===== src/rtl/fpu_addsub_seq.sv =====
// Sequential single-precision add/subtract.
// Multi-cycle datapath: unpack, serial align, add, serial normalise.
// Rounding is truncation and denormal inputs are flushed to zero.
//
// state  | meaning
// IDLE   | ready, waiting for start
// UNPACK | decode operands, resolve specials, order big/small
// ALIGN  | shift small mantissa right one bit per cycle
// ADD    | add or subtract aligned mantissas
// NORM   | one normalisation step per cycle
// DONE   | publish result and flags, pulse done
module fpu_addsub_seq (
    input  logic        clk,
    input  logic        rst,
    input  logic        start,
    input  logic [31:0] a,
    input  logic [31:0] b,
    input  logic        op,
    output logic        ready,
    output logic        done,
    output logic [31:0] result,
    output logic        nan,
    output logic        zero,
    output logic        ovf
);

    typedef enum logic [2:0] {
        IDLE, UNPACK, ALIGN, ADD, NORM, DONE
    } state_t;

    localparam logic [31:0] QNAN = 32'h7FC0_0000;

    state_t      state_q, state_d;
    logic [31:0] a_q, a_d, b_q, b_d;
    logic        op_q, op_d;
    logic        sign_q, sign_d;
    logic        eff_sub_q, eff_sub_d;
    logic [7:0]  exp_q, exp_d;
    logic [24:0] mant_q, mant_d;
    logic [23:0] msml_q, msml_d;
    logic [4:0]  d_q, d_d;
    logic [31:0] pend_res_q, pend_res_d;
    logic        pend_nan_q, pend_nan_d;
    logic        pend_zero_q, pend_zero_d;
    logic        pend_ovf_q, pend_ovf_d;
    logic        done_q, done_d;
    logic [31:0] result_q, result_d;
    logic        nan_q, nan_d, zero_q, zero_d, ovf_q, ovf_d;

    // Operand decode of the registered inputs, used only in UNPACK.
    logic [7:0]  ea, eb, ebig, esml, ediff;
    logic [22:0] fa, fb;
    logic        sa, sb, za, zb, nan_a, nan_b, inf_a, inf_b, a_big;

    assign ea    = a_q[30:23];
    assign eb    = b_q[30:23];
    assign za    = (ea == 8'd0);
    assign zb    = (eb == 8'd0);
    assign fa    = za ? 23'd0 : a_q[22:0];
    assign fb    = zb ? 23'd0 : b_q[22:0];
    assign sa    = a_q[31];
    assign sb    = b_q[31] ^ op_q;
    assign nan_a = (ea == 8'hFF) && (a_q[22:0] != 23'd0);
    assign nan_b = (eb == 8'hFF) && (b_q[22:0] != 23'd0);
    assign inf_a = (ea == 8'hFF) && (a_q[22:0] == 23'd0);
    assign inf_b = (eb == 8'hFF) && (b_q[22:0] == 23'd0);
    assign a_big = ({ea, fa} >= {eb, fb});
    assign ebig  = a_big ? ea : eb;
    assign esml  = a_big ? eb : ea;
    assign ediff = ebig - esml;

    // Next-state and datapath updates for every state.
    always_comb begin
        state_d     = state_q;
        a_d         = a_q;
        b_d         = b_q;
        op_d        = op_q;
        sign_d      = sign_q;
        eff_sub_d   = eff_sub_q;
        exp_d       = exp_q;
        mant_d      = mant_q;
        msml_d      = msml_q;
        d_d         = d_q;
        pend_res_d  = pend_res_q;
        pend_nan_d  = pend_nan_q;
        pend_zero_d = pend_zero_q;
        pend_ovf_d  = pend_ovf_q;
        done_d      = 1'b0;
        result_d    = result_q;
        nan_d       = nan_q;
        zero_d      = zero_q;
        ovf_d       = ovf_q;

        case (state_q)
            IDLE: begin
                if (start) begin
                    a_d     = a;
                    b_d     = b;
                    op_d    = op;
                    state_d = UNPACK;
                end
            end
            UNPACK: begin
                pend_nan_d  = 1'b0;
                pend_zero_d = 1'b0;
                pend_ovf_d  = 1'b0;
                state_d     = DONE;
                if (nan_a || nan_b || (inf_a && inf_b && (sa != sb))) begin
                    pend_res_d = QNAN;
                    pend_nan_d = 1'b1;
                end else if (inf_a) begin
                    pend_res_d = {sa, 8'hFF, 23'd0};
                end else if (inf_b) begin
                    pend_res_d = {sb, 8'hFF, 23'd0};
                end else if (za && zb) begin
                    pend_res_d  = {sa & sb, 31'd0};
                    pend_zero_d = 1'b1;
                end else begin
                    sign_d    = a_big ? sa : sb;
                    eff_sub_d = sa ^ sb;
                    exp_d     = ebig;
                    mant_d    = a_big ? {1'b0, ~za, fa} : {1'b0, ~zb, fb};
                    msml_d    = a_big ? {~zb, fb} : {~za, fa};
                    d_d       = (ediff > 8'd25) ? 5'd25 : ediff[4:0];
                    state_d   = (ediff == 8'd0) ? ADD : ALIGN;
                end
            end
            ALIGN: begin
                msml_d = msml_q >> 1;
                d_d    = d_q - 5'd1;
                if (d_q == 5'd1) state_d = ADD;
            end
            ADD: begin
                if (eff_sub_q) begin
                    mant_d = mant_q - {1'b0, msml_q};
                    if (mant_q == {1'b0, msml_q}) sign_d = 1'b0;
                end else begin
                    mant_d = mant_q + {1'b0, msml_q};
                end
                state_d = NORM;
            end
            NORM: begin
                state_d = DONE;
                if (mant_q[24]) begin
                    if (exp_q == 8'd254) begin
                        pend_res_d = {sign_q, 8'hFF, 23'd0};
                        pend_ovf_d = 1'b1;
                    end else begin
                        pend_res_d = {sign_q, exp_q + 8'd1, mant_q[23:1]};
                    end
                end else if (mant_q == 25'd0) begin
                    pend_res_d  = {sign_q, 31'd0};
                    pend_zero_d = 1'b1;
                end else if (!mant_q[23]) begin
                    if (exp_q == 8'd1) begin
                        pend_res_d  = {sign_q, 31'd0};
                        pend_zero_d = 1'b1;
                    end else begin
                        mant_d  = mant_q << 1;
                        exp_d   = exp_q - 8'd1;
                        state_d = NORM;
                    end
                end else begin
                    pend_res_d = {sign_q, exp_q, mant_q[22:0]};
                end
            end
            DONE: begin
                result_d = pend_res_q;
                nan_d    = pend_nan_q;
                zero_d   = pend_zero_q;
                ovf_d    = pend_ovf_q;
                done_d   = 1'b1;
                state_d  = IDLE;
            end
            default: state_d = IDLE;
        endcase
    end

    // State and datapath registers with synchronous reset.
    always_ff @(posedge clk) begin
        if (rst) begin
            state_q     <= IDLE;
            a_q         <= '0;
            b_q         <= '0;
            op_q        <= 1'b0;
            sign_q      <= 1'b0;
            eff_sub_q   <= 1'b0;
            exp_q       <= '0;
            mant_q      <= '0;
            msml_q      <= '0;
            d_q         <= '0;
            pend_res_q  <= '0;
            pend_nan_q  <= 1'b0;
            pend_zero_q <= 1'b0;
            pend_ovf_q  <= 1'b0;
            done_q      <= 1'b0;
            result_q    <= '0;
            nan_q       <= 1'b0;
            zero_q      <= 1'b0;
            ovf_q       <= 1'b0;
        end else begin
            state_q     <= state_d;
            a_q         <= a_d;
            b_q         <= b_d;
            op_q        <= op_d;
            sign_q      <= sign_d;
            eff_sub_q   <= eff_sub_d;
            exp_q       <= exp_d;
            mant_q      <= mant_d;
            msml_q      <= msml_d;
            d_q         <= d_d;
            pend_res_q  <= pend_res_d;
            pend_nan_q  <= pend_nan_d;
            pend_zero_q <= pend_zero_d;
            pend_ovf_q  <= pend_ovf_d;
            done_q      <= done_d;
            result_q    <= result_d;
            nan_q       <= nan_d;
            zero_q      <= zero_d;
            ovf_q       <= ovf_d;
        end
    end

    assign ready  = (state_q == IDLE);
    assign done   = done_q;
    assign result = result_q;
    assign nan    = nan_q;
    assign zero   = zero_q;
    assign ovf    = ovf_q;

endmodule


===== config.mk =====
export PLATFORM = ihp-sg13g2
export DESIGN_NAME = fpu_addsub_seq
export DESIGN_NICKNAME = d
export VERILOG_FILES = /design/src/rtl/fpu_addsub_seq.sv
export SDC_FILE = /design/constraint.sdc
export NUM_CORES = 1
export LEC_CHECK = 0
export BUFFER_PORTS_ARGS = -buffer_cell sg13g2_buf_2
export CAP_MARGIN = 10
export CORE_MARGIN = 18
export CORE_UTILIZATION = 55
export CTS_BUF_LIST = sg13g2_buf_4 sg13g2_buf_8
export DETAILED_ROUTE_END_ITERATION = 16
export PLACE_DENSITY = 0.78
export SLEW_MARGIN = 10
export SYNTH_ARGS = -nofsm -noshare
export SYNTH_HDL_FRONTEND = slang
export SYNTH_SLANG_ARGS = --single-unit
export TNS_END_PERCENT = 1

===== constraint.sdc =====
create_clock -name clk -period 2.2 [get_ports clk]
set_input_delay 0.66 -clock clk [delete_from_list [all_inputs] [get_ports clk]]
set_output_delay 0.66 -clock clk [all_outputs]
set_load 0.1 [all_outputs]

Yosys cells after proc, flatten, opt, wreduce, memory -nomap -nowiden
Cells that the tools add are included.

Flip-flop bits (word level): 203.

$add $sub $neg: 6. Magnitude comparators: 2. Equal/unequal tests: 30. Muxes and demuxes: 80. Bitwise logic cells: 9. Reduce and logical (&&, ||, !) cells: 34.

Operators with widths (count): $mux W32 (8); $mux W24 (9); $mux W25 (6); $mux W8 (10); $pmux W25 S3 (1); $pmux W32 S2 (1); $pmux W24 S2 (1); $logic_not A23 Y1 (2); $mux W23 (2); $reduce_bool A23 Y1 (2); $ge A31 B31 Y1 (1); $mux W31 (1); $ne A2 B2 Y1 const B (14); $add A25 B24 Y25 (1); $eq A25 B24 Y1 (1); $logic_not A25 Y1 (1); $mux W5 (5); $sub A25 B24 Y25 (1); $eq A8 B8 Y1 const B (3); $logic_not A8 Y1 (3); $mux W1 (24); $mux W3 (6); $reduce_and A9 Y1 (2); $pmux W8 S2 (1); other kinds (29) (55).

Logic depth before layout (Yosys ltp)
Gate-level depths: netlist (run 1).

Depth in word-level cells: 12. Gate-level depth with buffers: 21. Gate-level depth less buffers: 14.

Worst setup path after synthesis (run 1)
No wires, ideal clock.

Kind: reg-to-reg. Start point: register b_q[30]. End point: register d_q[2]. Library setup time: 126 ps. Arrival: 2107 ps. Path slack: -33 ps. Cell stages (with the launch flop): 19. Buffers on the path: 4. Cell sequence: dfrbpq_1 -> buf_16 -> xnor2_1 -> nand4_1 -> or4_1 -> a21oi_2 -> a22oi_1 -> o21ai_1 -> buf_8 -> mux2_1 -> buf_8 -> nor4_1 -> o21ai_1 -> nand4_1 -> a21oi_1 -> o21ai_1 -> buf_4 -> nand4_1 -> a21oi_1.

Cells in the longest elaborated chain, start to end: 12. Elaborated cells between the ends (all ways): 25. Those cells by class: 1 x add/sub; 2 x order compare; 4 x eq/ne; 9 x mux; 9 x reduce/logical.

RTL lines: start, declared (RTL line 34) `logic [31:0] a_q, a_d, b_q, b_d;`; start signal, assigned (RTL line 184) `b_q <= '0;`; start signal, assigned (RTL line 204) `b_q <= b_d;`; $logic_not A8 Y1 (RTL line 58) `assign zb = (eb == 8'd0);`; $mux W23 (RTL line 60) `assign fb = zb ? 23'd0 : b_q[22:0];`; $ge A31 B31 Y1 (RTL line 67) `assign a_big = ({ea, fa} >= {eb, fb});`; $mux W8, on equally long branches (RTL line 68, 69); $sub A8 B8 Y8 (RTL line 70) `assign ediff = ebig - esml;`; $gt A8 B5 Y1 (RTL line 124) `d_d = (ediff > 8'd25) ? 5'd25 : ediff[4:0];`; $mux W5 (RTL line 124); $mux W5 (RTL line 115) `end else if (za && zb) begin`; $mux W5 (RTL line 113) `end else if (inf_b) begin`; $mux W5 (RTL line 111) `end else if (inf_a) begin`; $mux W5 (RTL line 108) `if (nan_a || nan_b || (inf_a && inf_b && (sa != sb))) begin`; $pmux W5 S2 (RTL line 94) `case (state_q)`; end signal, assigned (RTL line 191) `d_q <= '0;`; end signal, assigned (RTL line 211) `d_q <= d_d;`; end, declared (RTL line 41) `logic [4:0] d_q, d_d;`.

Several ways; a longest one is shown, not always the timed one. The select of a mux whose other input is x is not followed. A chain may end at the register's enable or synchronous reset.

Worst setup path after layout (run 1)
Start point: register b_q[27]. End point: register d_q[2].

Same word-level chain as after synthesis.

==> impl_summary.md, run 1 <==
Run status
The run finished, with violations left. The final reports fail on setup timing.

Setup path
The number of cells on the worst reg-to-reg path is 18. Traced cell by cell, the critical path runs through or4_2 > buf_4 > o21ai_1 > a22oi_1 > nor2b_1 > a221oi_1 > a22oi_1 > buf_1 > a21oi_2 > nor2_2 > buf_1 > buf_2 > buf_2 > a21oi_1 > o21ai_1 > o21ai_1 > nand4_1 > a21oi_1. Of all nets on the critical path, the largest fanout is 8. In this run the critical register-to-register path is captured at d_q[2]$_SDFFE_PP0P_. STA classifies the critical path endpoint as a register. The required time of the worst setup path is approximately 2400 ps. Together, buffers and inverters on the worst path number 5. The startpoint class of the critical path is a register. On the critical path, the stage with the largest delay is an instance of sg13g2_or4_2.

For the worst setup path, the data arrival time is between 2000 and 3000 ps. Among the stages of the critical path, the cell type that occurs most often is sg13g2_o21ai_1. The largest incremental delay on the critical path is 290 ps. The gate family responsible for the most delay along the worst path is compound AO/OA/AOI/OAI gates. The category of the critical setup timing path is reg -> reg. In this run the register-to-register setup slack is -310 ps. The reg-to-reg critical path startpoint is b_q[27]$_SDFFE_PP0P_.

Routing
The wire length on Metal4 is between 4000 and 5000 um. The routed via count is around 16k. The number of nets with antenna violations after routing is 0. The number of vias per cell is slightly above 6. The count of TritonRoute iterations in the first routing pass is 6. The sum of Metal3 wire segment lengths after detailed routing is 26800 um.

The routed length per placed instance is around 24 um. The routed design has 61000 um of wire. After detailed routing, the number of remaining DRC violations is 0.

In the final routing, the length of wire on Metal2 measures roughly 29000 um. The number of DRC violations after detailed-routing iteration 0 is about 1.2k.

Final layout
In the layout the commonest cells are sg13g2_buf_1, sg13g2_nand2_1, sg13g2_a21oi_1. The most common library cell in the layout ignoring fill and taps is sg13g2_buf_1. The share of layout cells above drive strength 1 is 0.0936. The filler cell count in the final layout is about 2.6k. In the final design database the tool counted between 2k and 3k nets. Relative to the synthesized area, the layout overhead comes to 16.4%. The final standard cell area without fillers is roughly 31000 um2.

The antenna diode instance count is 0.

STA
For the pin with the worst max-slew slack, the measured transition is ~350 ps. The worst path in the final design needs a cycle of between 2000 and 3000 ps, including I/O delays and setup. The number of max-fanout violations in the final report came to 0. The setup slack after layout is -307 ps. Clock skew on the completed layout was measured at roughly 11 ps.

The final setup violation count is 57. Measured against its own limit, the worst slew margin works out to 0.862. The max-slew violation count came to 0. Dividing the final minimum period by the clock period gives 1.14. Setup repair after global routing could not meet its margin everywhere. The hold violation count in the final report is 0. Timing would allow up to roughly 0.4 GHz.

Power and ir drop
The leakage power total is 1190 nW. For this design the ratio of total power to cell area is slightly above 500 nW/um2. Across the VDD grid, the largest voltage drop is approximately 11000 uV.

Floorplanning
The number of well-tap cells placed is 0. From bottom edge to top edge, the die measures around 260 um. The starting density of the core is 0.556. The initialized floorplan defines 58 standard-cell rows. The die width is approximately 260 um. The total die area is between 60000 and 70000 um2.

The core region is ~48000 um2. The number of top-level pins is between 100 and 150.

Yosys
After technology mapping, the gate count stands at 2016. The synthesized netlist contains 38 unique library cells. After synthesis, the largest family of logic cells by area is simple AND/OR/NAND/NOR gates. Of the synthesized area, sequential elements account for 0.370. The most instantiated flip-flop cell in the synthesis netlist is sg13g2_dfrbpq_1. The mean area per synthesized cell is approximately 13 um2.

Measured against the total synthesized area, the mux share comes to 0.0264. The number of register bits inferred by synthesis is 203. Of the total synthesized cell area, the portion taken by XOR and XNOR cells is 0.0270.

For this run, the number of Yosys warnings is 1. The fraction of the mapped netlist area in compound gates is 0.221. Of the total synthesized cell area, the portion taken by AND, OR, NAND and NOR gates is 0.249.

The mapped cell area is 26900 um2.

Hold path
In this run the most critical hold path is launched from pend_res_q[14]$_SDFFE_PP0P_. The worst hold path cell count is 2. The sink of the worst hold path is result[14]$_SDFFE_PP0P_. The type of the worst min-delay path is reg -> reg.

Placed design
The port buffer count is 104. The worst setup slack before clock tree synthesis is -310 ps. The global placer's final weighted congestion is 0.552.

The half-perimeter wire length after detailed placement is 49600 um. The placed instance area is approximately 30000 um2.

Global routing
After global routing the overflow that remains totals 0. The via count of the first global-routing pass is 15.1k. Entering global routing, the biggest net connects 9 pins. The first-pass GRT wire length is between 90000 and 100000 um. The initial antenna violation count is 0. The overall routing resource usage is 0.119.

Clock network
The number of clock sinks is about 200. The TritonCTS clock tree is done. The count of H-tree levels built during CTS is 2. The maximum buffer depth of the clock tree is 3. After clock tree synthesis, the clock-pin slew on the worst setup and hold paths is around 40 ps. The library cell used as clock root buffer is sg13g2_buf_8. At the later pin of the worst-skew pair, clock insertion delay measures around 280 ps.

The number of CTS-inserted buffers is 31.

Flow run
The number of max-cap violations is 0.
==> state kept, by name, summed over array words and instances, names as in the netlist <==
signal       count
sign_q           1
a_q             32
mant_q          25
ovf              1
result          32
exp_q            8
eff_sub_q        1
pend_res_q      32
pend_nan_q       1
done             1
b_q             32
d_q              5
op_q             1
nan              1
pend_zero_q      1
state_q          3
msml_q          24
pend_ovf_q       1
zero             1
==> what timing repair did <==
item / CTS / global route
setup endpoints to repair: 79 / 89
resized for setup: 25 / 25
endpoints found under the hold margin: 0 / 0
setup buffers: 10 / 5
hold buffers: 0 / 0
pin swaps: 24 / 17
==> synth_stat cells, drive strengths merged (8+ instances only) <==
master,count,area [um2]
nand2,340,2470
nand3,50,454
nand2b,43,390
dfrbpq,203,9940
a21oi,264,2410
a22oi,79,857
and2,23,209
nor3,53,488
nor2,163,1200
nor2b,31,285
xor2,18,261
and3,8,102
mux2,39,708
a221oi,57,827
or2,14,127
nand4,23,250
buf,258,2490
o21ai,168,1520
a21o,25,318
inv,66,365
nor4,40,457
xnor2,32,464
==> worst max-delay path by stage <==
stage	slack, ps	depth (start not counted)	from	to
2_1_floorplan	-20	20	b_q[27]$_SDFFE_PP0P_	d_q[2]$_SDFFE_PP0P_
3_3_place_gp	-260	18	b_q[23]$_SDFFE_PP0P_	mant_q[6]$_SDFFE_PP0P_
3_5_place_dp	-310	18	b_q[23]$_SDFFE_PP0P_	mant_q[6]$_SDFFE_PP0P_
4_1_cts	-240	16	a_q[30]$_SDFFE_PP0P_	d_q[2]$_SDFFE_PP0P_
5_1_grt	-480	15	a_q[26]$_SDFFE_PP0P_	d_q[2]$_SDFFE_PP0P_
6_report	-310	18	b_q[27]$_SDFFE_PP0P_	d_q[2]$_SDFFE_PP0P_
==> layout make-up <==
| class | instances | area, um2 | share of cell area |
|---|---|---|---|
| Clock buffer | 33 | 778 | 0.0249 |
| Clock inverter | 2 | 16.3 | 0.000523 |
| Inverter | 66 | 365 | 0.0117 |
| Multi-Input combinational cell | 1488 | 14200 | 0.453 |
| Sequential cell | 203 | 9950 | 0.318 |
| Tie cell | 203 | 1470 | 0.0471 |
| Timing Repair Buffer | 548 | 4510 | 0.144 |
==> worst min-delay path: stages, from the launching register on <==
cell,delay (ps)
sg13g2_dfrbpq_1,170
sg13g2_nand2_1,30
sg13g2_a21oi_1,50
==> routing by layer <==
layer,GRT usage,vias to the layer above,share of wire
Metal4,0.00696,6,0.078
Metal2,0.295,6986,0.48
Metal3,0.185,736,0.44
Metal5,0,-,0.00056
Metal1,-,7953,-
==> through the flow <==
step / cells / setup TNS (ps) / utilization / hold slack, ps / power [mW]
2_1_floorplan: 2218 / -58.8 / - / 273 / 11.7
3_3_place_gp: 2493 / -5020 / 0.624 / 280 / 13.4
3_5_place_dp: 2493 / -9490 / 0.624 / 281 / 13.6
4_1_cts: 2538 / -6210 / 0.644 / 292 / 15.9
5_1_grt: 2543 / -17510 / 0.647 / 309 / 17.1
6_report: 2543 / -9190 / 0.647 / 292 / 16.2
==> report_power, final <==
group | total [mW] | internal, mW | switching, mW
clock | 2.05 | 1.11 | 0.943
sequential | 6.31 | 5.85 | 0.460
combinational | 7.82 | 3.26 | 4.56
==> kinds of logic (layout without fill, tap and decap cells) <==
logic type,Yosys count,after routing
compound gates,593,593
simple gates,806,806
other cells,1,203
flops,203,203
xor+xnor,50,50
buf+inv,324,649
mux,39,39
No activity file was read; power rests on OpenSTA's default activity.
==> run 2, diff against run 1 <==
--- a/config.mk
+++ b/config.mk
@@ -16,4 +16,3 @@
 export SYNTH_ARGS = -nofsm -noshare
 export SYNTH_HDL_FRONTEND = slang
 export SYNTH_SLANG_ARGS = --single-unit
-export TNS_END_PERCENT = 1
==> run 2 against run 1 <==
The flow still finishes with violations (setup timing). Clock skew increased by 8.6 ps. First-iteration DRC count increased by 13%. Fmax fell by 1.9%. Total power increased by 15%. Global-route usage up 0.55 points. Via count rose by 4.7%. Die area is the same. Sequential share of layout area down 1.4 points. Clock power increased by 2%.
==> impl_summary.md, run 2 (synthesis results as in run 1) <==
Run status
The flow ran to the end, but the final reports show violations. The checks that failed: setup timing.

STA
The number of max-fanout violations in the final report was 0. The worst relative slew slack is 0.806. Setup repair after global routing could not meet its margin everywhere. The hold violation count in the final report is 0. Derived from the worst setup path, the maximum achievable clock frequency is 0.391 GHz. The clock period minus final worst setup slack is between 2000 and 3000 ps. In the final timing run, aggregate negative setup slack is -12610 ps.

The final setup violation count is 60. The setup slack after layout is -357 ps. Dividing the final minimum period by the clock period gives 1.16.

The max-slew violation count is 0. The clock tree skew after final layout is roughly 20 ps. For the pin with the worst max-slew slack, the measured transition is just under 500 ps.

Routing
The number of nets with antenna violations after routing is 0. For this run, design rule violations remaining after detail routing come to 0. Summed over all nets, wire length on Metal4 after detailed routing comes to 5880 um. In the final routing, the length of wire on Metal2 measures 30700 um. The sum of Metal3 wire segment lengths after detailed routing is around 28000 um.

Dividing the detail-routed wire length by the instance count gives between 20 and 25 um. The first detailed-routing pass took 5 iterations. The routed via count is 16.4k. The number of vias per cell is about 6.3. The total routed wirelength is between 60000 and 70000 um. The number of DRC violations after detailed-routing iteration 0 is between 1k and 1.5k.

Power and ir drop
The internal portion of the total power is ~12 mW. The leakage power total is between 1000 and 1500 nW. The maximum VDD drop is around 18000 uV.

The share of total power dissipated in sequential elements is 0.341. The part of the total power dissipated in the clock network is 0.113. Of the total power, the share spent switching nets is 0.360. The switching power is ~6.7 mW. The share of total power dissipated in combinational logic is 0.546. The power per cell area is 567 nW/um2. The final total power is 18.6 mW.

Global routing
The initial antenna violation count is 0. After global routing, the most crowded layer is Metal2. In the global route stage, Metal3 resource usage came out at 0.197. The Metal2 track utilization from global routing is 0.304. The overall routing resource usage is 0.124.

The fraction of Metal4 tracks used by global routing is 0.00841. For this run the aggregate overflow at the end of global routing stands at 0. The first-pass GRT wire length is 99900 um. The maximum number of pins on one net before global-route repair is 9. The via count of the first global-routing pass is between 15k and 20k.

Hold path
The type of the worst min-delay path is reg -> reg.

Clock network
The tree is rooted in a sg13g2_buf_8. The number of clock buffers added by TritonCTS is 31. At the later pin of the worst-skew pair, clock insertion delay measures ~290 ps. TritonCTS built the clock tree.

The clock tree synthesis step divided the H-tree into 2 levels. Clock-pin slew was measured on the worst setup and hold paths at about 30 ps. The number of clock sinks is around 200. Counting along the longest clock path gives a buffer depth of 3. The count of hold-fix buffers inserted at cts is 0.

Final layout
The most common library cell in the layout ignoring fill and taps is sg13g2_buf_1. Of the cells placed in the final design, the portion with a size suffix greater than 1 is 0.141. The final standard cell area without fillers is 32800 um2. The post-synthesis to final-layout area growth is 22.1%. The antenna diode instance count is 0. Fill cells in the final layout number between 2k and 2.5k. At the end of the flow, the number of nets in the layout was between 2k and 3k. In the layout the commonest cells are sg13g2_buf_1, sg13g2_nand2_1, sg13g2_a21oi_1.

Setup path
The cell with the biggest individual delay on the critical path is sg13g2_or4_1. The critical path buffer and inverter count is 5. The sort of element at the end of the critical path is a register. By startpoint and endpoint, the worst setup path is classified as reg -> reg. On the worst path, the slowest cell contributes a delay of ~300 ps. Traced cell by cell, the critical path runs through or4_1 > buf_8 > buf_1 > buf_1 > o21ai_1 > a22oi_1 > a21oi_1 > nor4_2 > o21ai_1 > a21oi_2 > nor2_2 > buf_8 > buf_16 > nand2b_1 > o21ai_1 > a22oi_1 > o21ai_1 > a22oi_1 > nor2_2. The cell that appears most often on the critical path is sg13g2_o21ai_1.

The startpoint class of the critical path is a register. At the worst endpoint, the arrival time is 2710 ps. The gate family responsible for the most delay along the worst path is compound AO/OA/AOI/OAI gates. Along the worst path, the maximum fanout reaches 7. STA puts the critical path data required time at between 2000 and 2500 ps.

Floorplanning
The number of top-level pins is around 110. The floorplan step defined a die boundary enclosing between 60000 and 70000 um2. The total number of placement rows is just under 60.

The die width is approximately 260 um. The number of well-tap cells placed is 0. In this run the vertical extent of the chip is 257 um.

The initial utilization of the core area, before any placement, comes to 0.556. In this run the standard cell core region covers roughly 48000 um2.

Placed design
The global placer's final weighted congestion is 0.545. In this run the cell area measured after placement is 30000 um2. The port buffer count is approximately 100.

After legalization and detailed placement, the total HPWL measured between 40000 and 50000 um.

Flow run
Across the run, the number of max-cap violations was 0.
-- run 2: changes by cell type in the layout (fill, tap and decap cells not counted), sizes merged --
cell	change
buf	+49
-- run 2: final timing paths --
kind	from	to	slack (ps)	cells past startpoint
hold reg to reg	pend_res_q[1]$_SDFFE_PP0P_	result[1]$_SDFFE_PP0P_	290	2
setup reg to reg	a_q[27]$_SDFFE_PP0P_	mant_q[13]$_SDFFE_PP0P_	-360	19
hold / removal	pend_res_q[1]$_SDFFE_PP0P_	result[1]$_SDFFE_PP0P_	290	2
setup / recovery	a_q[27]$_SDFFE_PP0P_	mant_q[13]$_SDFFE_PP0P_	-360	19
-- run 2: power groups by stage --
stage	logic [mW]	registers (mW)	clock network (mW)
6_report	10.1	6.33	2.09
2_1_floorplan	5.65	6.01	0
3_3_place_gp	7.12	6.32	0
5_1_grt	10.9	6.39	2.24
4_1_cts	8.92	6.31	2.10
3_5_place_dp	7.35	6.35	0
-- run 2: area by class of cell --
cell class	count	area, um2	share of cell area
Sequential cell	203	9970	0.304
Clock buffer	34	802	0.0245
Clock inverter	2	10.9	0.000332
Inverter	66	365	0.0111
Multi-Input combinational cell	1488	14500	0.442
Timing Repair Buffer	596	5660	0.173
Tie cell	203	1470	0.0449
-- run 2: layer usage --
metal | part of all wire | vias up
Metal1 | - | 8032
Metal2 | 0.47 | 7375
Metal3 | 0.43 | 978
Metal4 | 0.091 | 26
Metal5 | 0.0028 | -
-- run 2: stage by stage --
| stage | std cells | setup slack (ps) | hold slack, ps | utilization |
|---|---|---|---|---|
| 6_report | 2592 | -357 | 291 | 0.679 |
| 5_1_grt | 2592 | -518 | 307 | 0.679 |
| 4_1_cts | 2567 | -228 | 292 | 0.663 |
| 3_5_place_dp | 2467 | -302 | 281 | 0.621 |
| 3_3_place_gp | 2467 | -149 | 279 | 0.621 |
| 2_1_floorplan | 2218 | -16.1 | 273 | - |
-- run 2: worst register-to-register path: cells and delay by family, from the launching register on --
kind	cells	stage delay, ps
and+or+nand+nor	5	670
buffers and inverters	5	510
AOI/OAI and AO/OA	9	1070
DFF	1	190
-- run 2: repair_timing --
action                     in CTS  in global routing
pin swaps                      85                 86
setup buffers                  65                 35
resized for setup             100                116
cloned                          0                  0
setup endpoints to repair      61                 93
==> run 3, diff against run 2 <==
--- a/config.mk
+++ b/config.mk
@@ -7,11 +7,13 @@
 export LEC_CHECK = 0
 export BUFFER_PORTS_ARGS = -buffer_cell sg13g2_buf_2
 export CAP_MARGIN = 10
-export CORE_MARGIN = 18
-export CORE_UTILIZATION = 55
+export CELL_PAD_IN_SITES_DETAIL_PLACEMENT = 1
+export CELL_PAD_IN_SITES_GLOBAL_PLACEMENT = 2
+export CORE_MARGIN = 22
+export CORE_UTILIZATION = 36
 export CTS_BUF_LIST = sg13g2_buf_4 sg13g2_buf_8
 export DETAILED_ROUTE_END_ITERATION = 16
-export PLACE_DENSITY = 0.78
+export PLACE_DENSITY_LB_ADDON = 0.1
 export SLEW_MARGIN = 10
 export SYNTH_ARGS = -nofsm -noshare
 export SYNTH_HDL_FRONTEND = slang
==> run 3 against run 2 <==
The run still ends with setup timing unresolved. Fmax is 0.17% higher. Sequential cell count is the same. Core utilization is 23 points lower. Routed wire length increased by 19%. Global-route usage shrank 2.6 points. Worst setup slack better by 4.5 ps. Die area up 52%. Register-to-register slack hardly changed. Non-clock buffer count rose by 67. Combinational power up 5%. Critical path type unchanged. Largest power group unchanged.
==> impl_summary.md, run 3 (synthesis results as in run 1) <==
Final layout
The sequential cell area in the final layout is approximately 10000 um2. The top cell types in the final layout, fill and taps aside, are sg13g2_buf_1, sg13g2_nand2_1, sg13g2_a21oi_1. The filler cell count in the final layout is 5545.

Relative to the synthesized area, the layout overhead comes to 24.9%. For this run, the number of standard cells in the final layout without fillers is between 2k and 3k. The multi-input combinational cells in the finished layout cover a total of 14600 um2.

The final core area utilization is 0.452. The share of layout cells above drive strength 1 is 0.149. In the final design database the tool counted ~2.7k nets. The antenna diode instance count is 0. The most common library cell in the layout ignoring fill and taps is sg13g2_buf_1.

Routing
The count of TritonRoute iterations in the first routing pass is 4. The count of nets left with antenna violations once routing finished came out at 0. After detailed routing, the number of remaining DRC violations is 0.

After detailed routing, the average wire length per cell comes to a little under 30 um. The number of DRC violations after detailed-routing iteration 0 is roughly 710. In the routed layout, each cell is associated on average with a via count of ~6. For this block, the routed nets add up to a little under 80000 um of wire. The routed via count is 15.9k.

Floorplanning
The initial utilization of the core area, before any placement, comes to 0.362. The number of top-level pins is ~110. The die width is ~320 um.

The total die area is 101000 um2. The number of well-tap cells placed is 0. The core region is 74200 um2. In this run the vertical extent of the chip is roughly 320 um. The floorplan has 72 rows.

STA
The setup slack after layout is -352 ps. In this run the tightest slew margin relative to its limit is 0.838. The max-slew violation count is 0. The clock period minus final worst setup slack is approximately 2600 ps. The number of max-fanout violations in the final report is 0. The hold violation count in the final report came to 0. The final setup violation count is 60.

The slew at the pin closest to its max-slew limit is 406 ps. Of the available clock period, the critical path in the final layout requires 1.16. Setup repair after global routing could not meet its margin everywhere. Timing would allow up to 0.392 GHz.

The clock tree skew after final layout is about 28 ps.

Power and ir drop
The combinational power share is 0.557. The completed layout was analyzed and its total power is around 19 mW. The analysis attributes to cell leakage a power of approximately 2400 nW.

The power per cell area is around 570 nW/um2. Of the total power, the share spent switching nets is 0.366. The share of power burned in registers is 0.331. The maximum VDD drop is around 15000 uV.

The internal power is approximately 12 mW. The part of the total power dissipated in the clock network is 0.112. The switching power is approximately 7.0 mW.

Global routing
The via count of the first global-routing pass is 16.9k. The initial antenna violation count was 0. The first global-routing pass estimated 118000 um of wire.

Entering global routing, the biggest net connects 9 pins. For this run, the total global-route usage over all layers was measured as 0.0981. The total overflow left after global routing is 0.

Run status
The flow ran to the end, but the final reports show violations. The checks that failed: setup timing.

Setup path
The cell with the biggest individual delay on the critical path is sg13g2_or4_2. The maximum fanout along the worst path is 7. In this design, the critical path's most frequently occurring cell is sg13g2_a22oi_1. The sort of element at the end of the critical path is a register.

The required time of the worst setup path is 2380 ps. The startpoint class of the critical path is a register. The critical path buffer and inverter count is 5. The data arrival at the endpoint of the critical path is between 2000 and 3000 ps. The largest incremental delay on the critical path is around 340 ps. The critical path is of the reg -> reg type. Traced cell by cell, the critical path runs through or4_2 > buf_8 > buf_8 > o21ai_1 > a22oi_1 > a21oi_2 > nor2_2 > a22oi_1 > buf_2 > a21o_1 > buf_2 > nand2_2 > buf_8 > nor2_1 > or3_1 > a22oi_1 > a221oi_1 > a22oi_1 > nor2_2.

Broken down by cell family, the worst path's largest delay share belongs to compound AO/OA/AOI/OAI gates.

Clock network
The CTS clock-pin slew for the worst setup and hold paths is around 40 ps. The source-to-sink clock delay at the later pin of the worst-skew pair is ~300 ps. The count of hold-fix buffers inserted at cts is 0.

The library cell used as clock root buffer is sg13g2_buf_8. The number of clock buffers added by TritonCTS is 31. TritonCTS built the clock tree. The count of H-tree levels built during CTS is 2. In this run the deepest clock path goes through 3 buffers. The number of clock sinks is 203.

Placed design
The number of placed cells counting well taps is around 2.5k. The half-perimeter wire length after detailed placement is a little over 60000 um. During placement, the flow inserted port buffers numbering ~100. The congestion estimate from routability-driven global placement came to roughly 0.5.

Hold path
The min-delay analysis places its worst path in the category reg -> reg.

Flow run
Max-cap violations in this run came to 0.
-- run 3: cell count changes in the layout (fill, tap and decap cells not counted), moves of 4 or more --
cell and delta:
sg13g2_a21oi_1 -4, sg13g2_nor3_2 +8, sg13g2_dfrbpq_1 +7, sg13g2_a21oi_2 +4, sg13g2_nor3_1 -8, sg13g2_buf_4 +5, sg13g2_buf_1 +44, sg13g2_buf_8 -5
sg13g2_buf_2 +16, sg13g2_dfrbpq_2 -7, sg13g2_buf_16 +6
-- run 3: power by group through the flow --
stage	sequential, mW	clock [mW]	combinational [mW]
after CTS	6.31	2.18	9.48
after global routing	6.37	2.33	11.5
after detailed placement	6.36	0	8.17
final	6.30	2.14	10.6
after floorplan	6.01	0	5.65
after global placement	6.34	0	8.03
-- run 3: path summary, 6_finish.rpt --
kind,startpoint,end,slack [ps],cells past startpoint
min,pend_res_q[9]$_SDFFE_PP0P_,pend_res_q[9]$_SDFFE_PP0P_,300,2
min reg2reg,pend_res_q[9]$_SDFFE_PP0P_,pend_res_q[9]$_SDFFE_PP0P_,300,2
max,b_q[27]$_SDFFE_PP0P_,d_q[1]$_SDFFE_PP0P_,-350,19
max reg2reg,b_q[27]$_SDFFE_PP0P_,d_q[1]$_SDFFE_PP0P_,-350,19
-- run 3: timing repair --
action | 4_1_cts | 5_1_grt
resized for setup | 103 | 107
setup buffers | 49 | 38
pin swaps | 63 | 76
endpoints found under the setup margin | 87 | 93
-- run 3: layout make-up --
type	instances	share of cell area
Clock buffer	33	0.0232
Clock inverter	4	0.000703
Inverter	66	0.0109
Multi-Input combinational cell	1488	0.434
Sequential cell	203	0.297
Tie cell	203	0.0439
Timing Repair Buffer	663	0.190
-- run 3: worst register-to-register path: cells and delay by family (launching register included) --
kind / cells / stage delay [ps]
flip-flops: 1 / 180
buffers and inverters: 5 / 520
AO/OA/AOI/OAI: 8 / 980
AND/OR/NAND/NOR: 6 / 750
-- run 3: metrics by stage --
stage          TNS (ps)  setup slack [ps]  hold slack, ps  area [um2]
4_1_cts          -10720              -323             301       32600
3_3_place_gp     -18240              -427             284       30800
2_1_floorplan     -31.0             -16.1             273       28300
5_1_grt          -21950              -497             315       33500
3_5_place_dp     -21000              -504             291       30800
6_report         -12770              -352             296       33500
-- run 3: metal layers --
| layer | vias to the layer above | wire length (um) | track usage |
|---|---|---|---|
| Metal1 | 8184 | - | - |
| Metal2 | 7457 | 40900 | 0.242 |
| Metal3 | 300 | 34100 | 0.157 |
| Metal4 | 2 | 2170 | 0.00223 |
| Metal5 | - | 13 | 0 |
